--- src/rtl/div_share_arbiter_if.sv ---
// Bundle of requester-side and divider-side signals for div_share_arbiter.
// The arbiter connects through modport slave; the environment drives modport master.
interface div_share_arbiter_if;
    logic [1:0]  req_i;
    logic [31:0] a0_i;
    logic [31:0] a1_i;
    logic [15:0] b0_i;
    logic [15:0] b1_i;
    logic [1:0]  ack_o;
    logic        rsp_valid_o;
    logic        rsp_id_o;
    logic [31:0] rsp_q_o;
    logic [15:0] rsp_r_o;
    logic        rsp_dz_o;
    logic        busy_o;
    logic [31:0] div_a_o;
    logic [15:0] div_b_o;
    logic        div_start_o;
    logic [31:0] div_q_i;
    logic [15:0] div_r_i;
    logic        div_ready_i;
    logic        div_busy_i;

    modport slave (
        input  req_i, a0_i, a1_i, b0_i, b1_i,
        input  div_q_i, div_r_i, div_ready_i, div_busy_i,
        output ack_o, rsp_valid_o, rsp_id_o, rsp_q_o, rsp_r_o, rsp_dz_o, busy_o,
        output div_a_o, div_b_o, div_start_o
    );

    modport master (
        output req_i, a0_i, a1_i, b0_i, b1_i,
        output div_q_i, div_r_i, div_ready_i, div_busy_i,
        input  ack_o, rsp_valid_o, rsp_id_o, rsp_q_o, rsp_r_o, rsp_dz_o, busy_o,
        input  div_a_o, div_b_o, div_start_o
    );
endinterface

--- src/rtl/div_share_arbiter.sv ---
// Round-robin two-port sequencer in front of one shared 32/16 divider.
// Optional macro DIV_ZERO_BYPASS_EN answers zero divisors without using the divider.
module div_share_arbiter (
    input  logic               clock,
    input  logic               resetn,
    div_share_arbiter_if.slave bus
);
    typedef enum logic [1:0] {StIdle, StLaunch, StWait, StResp} state_e;

    state_e      r_state;
    state_e      w_state_nxt;
    logic        r_last_grant;
    logic        r_id;
    logic [31:0] r_op_a;
    logic [15:0] r_op_b;
    logic [31:0] r_q;
    logic [15:0] r_r;
    logic        w_win;
    logic        w_grant;
    logic        w_bypass;
    logic [31:0] w_sel_a;
    logic [15:0] w_sel_b;
`ifdef DIV_ZERO_BYPASS_EN
    logic        r_dz;
`endif

    // Contention goes to the requester not granted last.
    always_comb begin
        w_win = ~r_last_grant;
        case (bus.req_i)
            2'b01:   w_win = 1'b0;
            2'b10:   w_win = 1'b1;
            default: w_win = ~r_last_grant;
        endcase
        w_grant = (r_state == StIdle) && (bus.req_i != 2'b00);
        w_sel_a = w_win ? bus.a1_i : bus.a0_i;
        w_sel_b = w_win ? bus.b1_i : bus.b0_i;
`ifdef DIV_ZERO_BYPASS_EN
        w_bypass = (w_sel_b == 16'd0);
`else
        w_bypass = 1'b0;
`endif
    end

    always_comb begin
        w_state_nxt     = r_state;
        bus.ack_o       = 2'b00;
        bus.div_start_o = 1'b0;
        bus.rsp_valid_o = 1'b0;
        bus.busy_o      = (r_state != StIdle);
        case (r_state)
            StIdle: begin
                if (w_grant) begin
                    bus.ack_o   = w_win ? 2'b10 : 2'b01;
                    w_state_nxt = w_bypass ? StResp : StLaunch;
                end
            end
            StLaunch: begin
                bus.div_start_o = 1'b1;
                w_state_nxt     = StWait;
            end
            StWait: begin
                if (bus.div_ready_i) begin
                    w_state_nxt = StResp;
                end
            end
            StResp: begin
                bus.rsp_valid_o = 1'b1;
                w_state_nxt     = StIdle;
            end
            default: w_state_nxt = StIdle;
        endcase
    end

    always_ff @(posedge clock or negedge resetn) begin
        if (!resetn) begin
            r_state      <= StIdle;
            r_last_grant <= 1'b1;
            r_id         <= 1'b0;
            r_op_a       <= '0;
            r_op_b       <= '0;
            r_q          <= '0;
            r_r          <= '0;
`ifdef DIV_ZERO_BYPASS_EN
            r_dz         <= 1'b0;
`endif
        end else begin
            r_state <= w_state_nxt;
            if (w_grant) begin
                r_last_grant <= w_win;
                r_id         <= w_win;
                r_op_a       <= w_sel_a;
                r_op_b       <= w_sel_b;
`ifdef DIV_ZERO_BYPASS_EN
                if (w_bypass) begin
                    r_q  <= '1;
                    r_r  <= w_sel_a[15:0];
                    r_dz <= 1'b1;
                end
`endif
            end
            if ((r_state == StWait) && bus.div_ready_i) begin
                r_q  <= bus.div_q_i;
                r_r  <= bus.div_r_i;
`ifdef DIV_ZERO_BYPASS_EN
                r_dz <= 1'b0;
`endif
            end
        end
    end

    assign bus.rsp_id_o = r_id;
    assign bus.rsp_q_o  = r_q;
    assign bus.rsp_r_o  = r_r;
    assign bus.div_a_o  = r_op_a;
    assign bus.div_b_o  = r_op_b;
`ifdef DIV_ZERO_BYPASS_EN
    assign bus.rsp_dz_o = r_dz;
`else
    assign bus.rsp_dz_o = 1'b0;
`endif
endmodule
--- src/flat_wrapper.sv ---
// flat-port wrapper written by rule: the top's interface ports become plain ports
module div_share_arbiter_flat 
  (clock, resetn, bus_req_i, bus_a0_i, bus_a1_i, bus_b0_i, bus_b1_i, bus_div_q_i, bus_div_r_i, bus_div_ready_i, bus_div_busy_i, bus_ack_o, bus_rsp_valid_o, bus_rsp_id_o, bus_rsp_q_o, bus_rsp_r_o, bus_rsp_dz_o, bus_busy_o, bus_div_a_o, bus_div_b_o, bus_div_start_o);
  div_share_arbiter_if bus_i ();
  input  logic clock;
  input  logic resetn;
  input wire logic [$bits(bus_i.req_i)-1:0] bus_req_i;
  input wire logic [$bits(bus_i.a0_i)-1:0] bus_a0_i;
  input wire logic [$bits(bus_i.a1_i)-1:0] bus_a1_i;
  input wire logic [$bits(bus_i.b0_i)-1:0] bus_b0_i;
  input wire logic [$bits(bus_i.b1_i)-1:0] bus_b1_i;
  input wire logic [$bits(bus_i.div_q_i)-1:0] bus_div_q_i;
  input wire logic [$bits(bus_i.div_r_i)-1:0] bus_div_r_i;
  input wire logic [$bits(bus_i.div_ready_i)-1:0] bus_div_ready_i;
  input wire logic [$bits(bus_i.div_busy_i)-1:0] bus_div_busy_i;
  output wire logic [$bits(bus_i.ack_o)-1:0] bus_ack_o;
  output wire logic [$bits(bus_i.rsp_valid_o)-1:0] bus_rsp_valid_o;
  output wire logic [$bits(bus_i.rsp_id_o)-1:0] bus_rsp_id_o;
  output wire logic [$bits(bus_i.rsp_q_o)-1:0] bus_rsp_q_o;
  output wire logic [$bits(bus_i.rsp_r_o)-1:0] bus_rsp_r_o;
  output wire logic [$bits(bus_i.rsp_dz_o)-1:0] bus_rsp_dz_o;
  output wire logic [$bits(bus_i.busy_o)-1:0] bus_busy_o;
  output wire logic [$bits(bus_i.div_a_o)-1:0] bus_div_a_o;
  output wire logic [$bits(bus_i.div_b_o)-1:0] bus_div_b_o;
  output wire logic [$bits(bus_i.div_start_o)-1:0] bus_div_start_o;
  assign bus_i.req_i = bus_req_i;
  assign bus_i.a0_i = bus_a0_i;
  assign bus_i.a1_i = bus_a1_i;
  assign bus_i.b0_i = bus_b0_i;
  assign bus_i.b1_i = bus_b1_i;
  assign bus_i.div_q_i = bus_div_q_i;
  assign bus_i.div_r_i = bus_div_r_i;
  assign bus_i.div_ready_i = bus_div_ready_i;
  assign bus_i.div_busy_i = bus_div_busy_i;
  assign bus_ack_o = bus_i.ack_o;
  assign bus_rsp_valid_o = bus_i.rsp_valid_o;
  assign bus_rsp_id_o = bus_i.rsp_id_o;
  assign bus_rsp_q_o = bus_i.rsp_q_o;
  assign bus_rsp_r_o = bus_i.rsp_r_o;
  assign bus_rsp_dz_o = bus_i.rsp_dz_o;
  assign bus_busy_o = bus_i.busy_o;
  assign bus_div_a_o = bus_i.div_a_o;
  assign bus_div_b_o = bus_i.div_b_o;
  assign bus_div_start_o = bus_i.div_start_o;
  div_share_arbiter u_core (.clock(clock), .resetn(resetn), .bus(bus_i));
endmodule
--- config.mk ---
export PLATFORM = asap7
export DESIGN_NAME = div_share_arbiter_flat
export DESIGN_NICKNAME = d
export VERILOG_FILES = /design/src/rtl/div_share_arbiter_if.sv /design/src/rtl/div_share_arbiter.sv /design/src/flat_wrapper.sv
export SDC_FILE = /design/constraint.sdc
export NUM_CORES = 1
export LEC_CHECK = 0
export BUFFER_PORTS_ARGS = -buffer_cell BUFx2_ASAP7_75t_R
export CORE_ASPECT_RATIO = 2
export CORE_MARGIN = 1.5
export CORE_UTILIZATION = 45
export CORNER = BC
export CTS_CLUSTER_SIZE = 8
export DETAILED_ROUTE_END_ITERATION = 8
export GPL_ROUTABILITY_DRIVEN = 0
export PLACE_DENSITY = 0.78
export SYNTH_ARGS = -nofsm -noshare
export SYNTH_HDL_FRONTEND = slang
export SYNTH_SLANG_ARGS = --single-unit
--- constraint.sdc ---
# times in ps, capacitances in fF
create_clock -name clock -period 510 [get_ports clock]
set_input_delay 25.5 -clock clock [delete_from_list [all_inputs] [get_ports clock]]
set_output_delay 25.5 -clock clock [all_outputs]
set_load 0.5 [all_outputs]
==> results of run 1 <==
==> synth_stat cells, drive strengths merged <==
master | n | area (um2)
OA211 | 4 | 0.467
AO222 | 46 | 8.05
NOR2 | 49 | 4.29
OA21 | 2 | 0.204
AND3 | 1 | 0.0875
NAND2 | 1 | 0.0875
OR3 | 4 | 0.350
OR2 | 1 | 0.0875
AND2 | 1 | 0.146
INV | 103 | 4.55
TIELO | 1 | 0.0437
XOR2 | 1 | 0.160
DFFASRHQN | 100 | 37.9
TIEHI | 1 | 0.0437
AO21 | 50 | 4.39
BUF | 27 | 2.92
MAJ | 2 | 0.262
==> power by group through the flow <==
stage	clock network, mW	logic, mW	registers (mW)
2_1_floorplan	0	0.460	0.584
5_1_grt	0.184	0.832	0.594
6_report	0.174	0.796	0.586
4_1_cts	0.177	0.769	0.585
3_3_place_gp	0	0.658	0.592
3_5_place_dp	0	0.664	0.593
==> layout make-up <==
class,count,area (um2)
Tie cell,101,4.42
Clock inverter,3,0.219
Clock buffer,13,1.57
Fill cell,672,37.1
Inverter,103,4.55
Sequential cell,100,37.9
Tap cell,124,3.62
Timing Repair Buffer,439,32.1
Multi-Input combinational cell,162,18.6
==> sequential cells by signal (all words and copies together), names as in the netlist <==
signal / cells
u_core.bus.div_a_o: 32
u_core.bus.div_b_o: 16
u_core.bus.rsp_id_o: 1
u_core.bus.rsp_q_o: 32
u_core.bus.rsp_r_o: 16
u_core.r_last_grant: 1
u_core.r_state: 2
==> metrics by stage <==
step / hold slack [ps] / utilization [%]
4_1_cts: -7.71 / 72.7
3_5_place_dp: 40.5 / 62.5
3_3_place_gp: 40.2 / 62.5
6_report: 4.25 / 73.5
2_1_floorplan: -0.292 / -
5_1_grt: 1.41 / 73.5
==> worst max-delay path, cell delays in order, from the launching register on <==
cell and delay [ps]:
DFFASRHQNx1 59, AND2x4 24, OA211x2 63, BUFx2 33
==> cell families (layout without fill, tap and decap cells) <==
logic type | Yosys count | in the layout | share of synthesized area (%)
adders and majority gates | 2 | 2 | 0.410
other | 2 | 101 | 0.137
DFF | 100 | 100 | 59.2
buffers and inverters | 130 | 558 | 11.7
xor gates and xnor gates | 1 | 1 | 0.250
AOI/OAI and AO/OA | 102 | 102 | 20.5
and+or+nand+nor | 57 | 57 | 7.88
==> worst paths after layout <==
kind / from / end / slack [ps] / cells after the start
worst max-delay path: u_core.r_state[0] / bus_ack_o[1] / 243 / 3
worst min-delay path: bus_a0_i[16] / u_core.bus.div_a_o[16] / 4 / 3
worst max register to register: u_core.r_state[1] / u_core.bus.rsp_q_o[5] / 252 / 5
worst min register to register: u_core.bus.rsp_id_o / u_core.bus.rsp_id_o / 48 / 2
max in group asynchronous: resetn / u_core.bus.rsp_r_o[3] / 371 / 2
min in group asynchronous: resetn / u_core.bus.div_b_o[1] / 9 / 1
==> layer usage <==
| metal | global-route usage (%) | up-vias |
|---|---|---|
| M1 | - | 2247 |
| M2 | 20.8 | 3175 |
| M3 | 19.2 | 614 |
| M4 | 6.35 | 122 |
| M5 | 4.43 | 0 |
| M6 | 0 | 0 |
| M7 | 0 | - |
==> metrics.cfg, run 1 <==
[status]
outcome=completed

[sta]
grt_setup_unrepaired=no
fin_setup_tns_ps=0
clock.fmax_mhz=3740
clock_skew_ps=3.92
post-route-period-util_pct=52.4
finalCriticalPeriod_ps=267
hold_viol_final=0
setup_viol=0
setup_slack_ps=243
slew_viol_final=0
slew-limit-headroom_pct=33.6
worst_pin_slew_ps=212

[cells_and_area]
syn_to_final_growth_pct=60.8
layout_commonest_cell=BUFx2
fin_nets=1066
final_layout_size_suffix_gt1_share_pct=55.9
fin_area_um2=103
mostFrequentLayoutCells=438 x BUFx2, 102 x INVx1, 100 x DFFASRHQNx1, 100 x TIEHIx1
finalNonFillerCells=1045
antennaDiodeCount=0

[drt]
dr_total_vias=6158
wl_m4_um=329
wl_m2_um=632
postRouteAntennaNets=0
routed_via_density=5.89
drt-total-wl_mm=1.98
first_pass_iters=4
routed.top_layer=M5
m3_wirelength_um=887
detail_route.iter0.violations=257
wire_per_inst_um=1.90
post-route-drc-count=0

[synthesis]
synth.avg_cell_area_um2=0.163
ys_seq_area_share_pct=59.2
synth.distinct_cells=23
syn-cell-area_um2=64.0
yosys_warnings=1
netlist_instances=394
postSynthRegisterBits=100

[global_routing]
grt_start_max_net_pins=60
grt_pass1_vias=5839
overflow=0
grt_pass1_wl_mm=2.99
grt_use_total_pct=10.2

[cts]
clock_latency_ps=49
htreeDepth=3
numCtsBuffers=9
tritoncts=done
cts-hold-fix-buffers=172
cts_setup_buffers=0
root_buffer=BUFx4
cts_resized=0
cts.sinks=100
cts_buffer_depth=2
path_clk_slew_ps=23

[placed_design]
dp_cells=842
port_buffers=250
post-place-ws_ps=269
dp_hpwl_mm=1.30
dpl-instance-area_um2=87.5

[worst_hold_path]
hp-class=primary input to register

[die]
die_width_um=11.4
initial_utilization_pct=45.7
num_rows=62
die_h_um=19.9
io_pins=253
coreArea_um2=140
die_area_um2=227

[power_and_ir_drop]
ir_drop_mv=4.76
sw_frac_of_total_pct=32.5
leakage_nw=44.2
pwr-share-seq_pct=37.7
p_per_area_nw_per_um2=15100
p_sw_mw=0.505
comb_power_share_pct=51.1
intPower_mw=1.05
clockPowerShare_pct=11.2
total_power_mw=1.56

[worst_setup_path]
start_kind=register
worstPathMaxFanout=49
critPathKind=register to output pin
cp-end-kind=output pin
arrival_ps=242
required_ps=485

[job]
cap_violations=0

No activity file was read; power rests on OpenSTA's default activity.
==> run 2, diff against run 1 <==
Settings changed: CORE_UTILIZATION 45 to 43.
Clock period 510 ps to 230 ps, I/O delays scaled along.
==> metrics.cfg, run 2 (synthesis results as in run 1) <==
[die]
die_h_um=20.3  ; was 19.9 um
num_rows=63  ; was 62
coreArea_um2=146  ; was 140 um2
io_pins=253  ; unchanged
initial_utilization_pct=43.8  ; was 45.7%
die_area_um2=236  ; was 227 um2
die_width_um=11.6  ; was 11.4 um

[status]
outcome=completed  ; unchanged

[cells_and_area]
fin_area_um2=117  ; was 103 um2
final_layout_size_suffix_gt1_share_pct=63.6  ; was 55.9%
syn_to_final_growth_pct=83.4  ; was 60.8%
layout_commonest_cell=BUFx2  ; unchanged
mostFrequentLayoutCells=621 x BUFx2, 102 x INVx1, 100 x DFFASRHQNx1, 100 x TIEHIx1  ; was 438 x BUFx2, 102 x INVx1, 100 x DFFASRHQNx1, 100 x TIEHIx1
fin_nets=1260  ; was 1066
finalNonFillerCells=1241  ; was 1045
fin_util_pct=80.4  ; was 73.5%
antennaDiodeCount=0  ; unchanged

[worst_setup_path]
rrSetupSlack_ps=24  ; was 252 ps
required_ps=219  ; was 485 ps
arrival_ps=211  ; was 242 ps
critPathKind=register to output pin  ; unchanged
worstPathMaxFanout=49  ; unchanged
start_kind=register  ; unchanged
cp-end-kind=output pin  ; unchanged

[sta]
clock.fmax_mhz=4500
clock_skew_ps=4.05  ; was 3.92 ps
post-route-period-util_pct=96.7
finalCriticalPeriod_ps=222
grt_setup_unrepaired=no  ; unchanged
hold_viol_final=0  ; unchanged
setup_slack_ps=7.65  ; was 243 ps
worst_pin_slew_ps=84.9  ; was 212 ps
slew-limit-headroom_pct=73.5  ; was 33.6%
fin_setup_tns_ps=0  ; unchanged
slew_viol_final=0  ; unchanged
setup_viol=0  ; unchanged

[placed_design]
post-place-ws_ps=42.0  ; was 269 ps
dp_hpwl_mm=1.47  ; was 1.30 mm
dp_cells=852  ; was 842
port_buffers=250  ; unchanged
dpl-instance-area_um2=88.7  ; was 87.5 um2

[cts]
cts_buffer_depth=2  ; unchanged
numCtsBuffers=9  ; unchanged
clock_latency_ps=50  ; was 49 ps
cts.sinks=100  ; unchanged
path_clk_slew_ps=24  ; was 23 ps
tritoncts=done  ; unchanged
root_buffer=BUFx4  ; unchanged
htreeDepth=3  ; unchanged

[power_and_ir_drop]
comb_power_share_pct=55.8  ; was 51.1%
sw_frac_of_total_pct=33.8  ; was 32.5%
leakage_nw=53.2  ; was 44.2 nW
intPower_mw=2.49  ; was 1.05 mW
p_sw_mw=1.27  ; was 0.505 mW
p_per_area_nw_per_um2=32000  ; was 15100 nW/um2
pwr-share-seq_pct=34.7  ; was 37.7%
clockPowerShare_pct=9.5  ; was 11.2%
ir_drop_mv=12.8  ; was 4.76 mV

[drt]
detail_route.iter0.violations=200  ; was 257
first_pass_iters=4  ; unchanged
routed_via_density=5.87  ; was 5.89
post-route-drc-count=0  ; unchanged
dr_total_vias=7284  ; was 6158
drt-total-wl_mm=2.50  ; was 1.98 mm
wire_per_inst_um=2.02  ; was 1.90 um
postRouteAntennaNets=0  ; unchanged

[global_routing]
grt_pass1_wl_mm=3.18  ; was 2.99 mm
grt_use_total_pct=10.6  ; was 10.2%
grt_pass1_vias=6170  ; was 5839
grt_start_max_net_pins=53  ; was 60
overflow=0  ; unchanged

[job]
cap_violations=0  ; unchanged

[worst_hold_path]
hp-class=primary input to register  ; unchanged

[run 2: cell types whose count changed in the layout (fill, tap and decap cells not counted), sizes merged]
cell  before  now
INV      106  110
BUF      452  642
[run 2: worst paths after layout]
kind                                                to                start  cells past startpoint
worst max-delay path                      bus_ack_o[1]    u_core.r_state[1]                      4
worst min-delay path            u_core.bus.div_a_o[14]         bus_a0_i[14]                      4
worst min register to register     u_core.bus.rsp_id_o  u_core.bus.rsp_id_o                      2
min in group asynchronous          u_core.r_last_grant               resetn                      5
max in group asynchronous        u_core.bus.div_a_o[2]               resetn                      5
worst max register to register   u_core.bus.rsp_q_o[6]    u_core.r_state[1]                      6
[run 2: power groups by stage]
stage                     logic [mW]  clock network (mW)  registers, mW
after detailed placement        1.50                   0           1.32
after global placement          1.48                   0           1.31
after CTS                       1.79               0.352           1.30
final                           2.09               0.356           1.30
after global routing            2.18               0.371           1.32
after floorplan                 1.02                   0           1.30
[run 2: what timing repair did]
item,4_1_cts,5_1_grt
setup buffers,0,2
endpoints found under the setup margin,0,2
hold buffers,176,195
gates resized for setup,0,0
hold endpoints to repair,122,50
[run 2: routing by layer]
metal  wire length (um)  GRT usage, %  vias up
M1                    -             -     2635
M2                  663          18.9     3729
M3                 1300          22.3      732
M4                  294          3.82      188
M5                  239          7.13        0
M6                    0             0        0
M7                    0             0        -
[run 2: worst max-delay path: stages, from the launching register on]
cell and delay [ps]:
DFFASRHQNx1 55, AND2x4 24, OA211x2 29, BUFx6f 23, BUFx2 23
[run 2: final cells by class]
type,count,area (um2)
sequential,100,37.9
clock inverter,7,0.612
clock buffer,9,0.919
timing repair buffer,633,46.8
multi-input combinational,162,18.6
tap,126,3.67
fill,516,28.6
tie,101,4.42
inverter,103,4.55
[run 2: metrics by stage]
step                total power, mW  hold WS, ps
CTS                            3.44        -25.0
floorplan                      2.32        -14.3
global placement               2.79         26.4
finish                         3.75         2.52
global route                   3.86        0.393
detailed placement             2.82         26.6
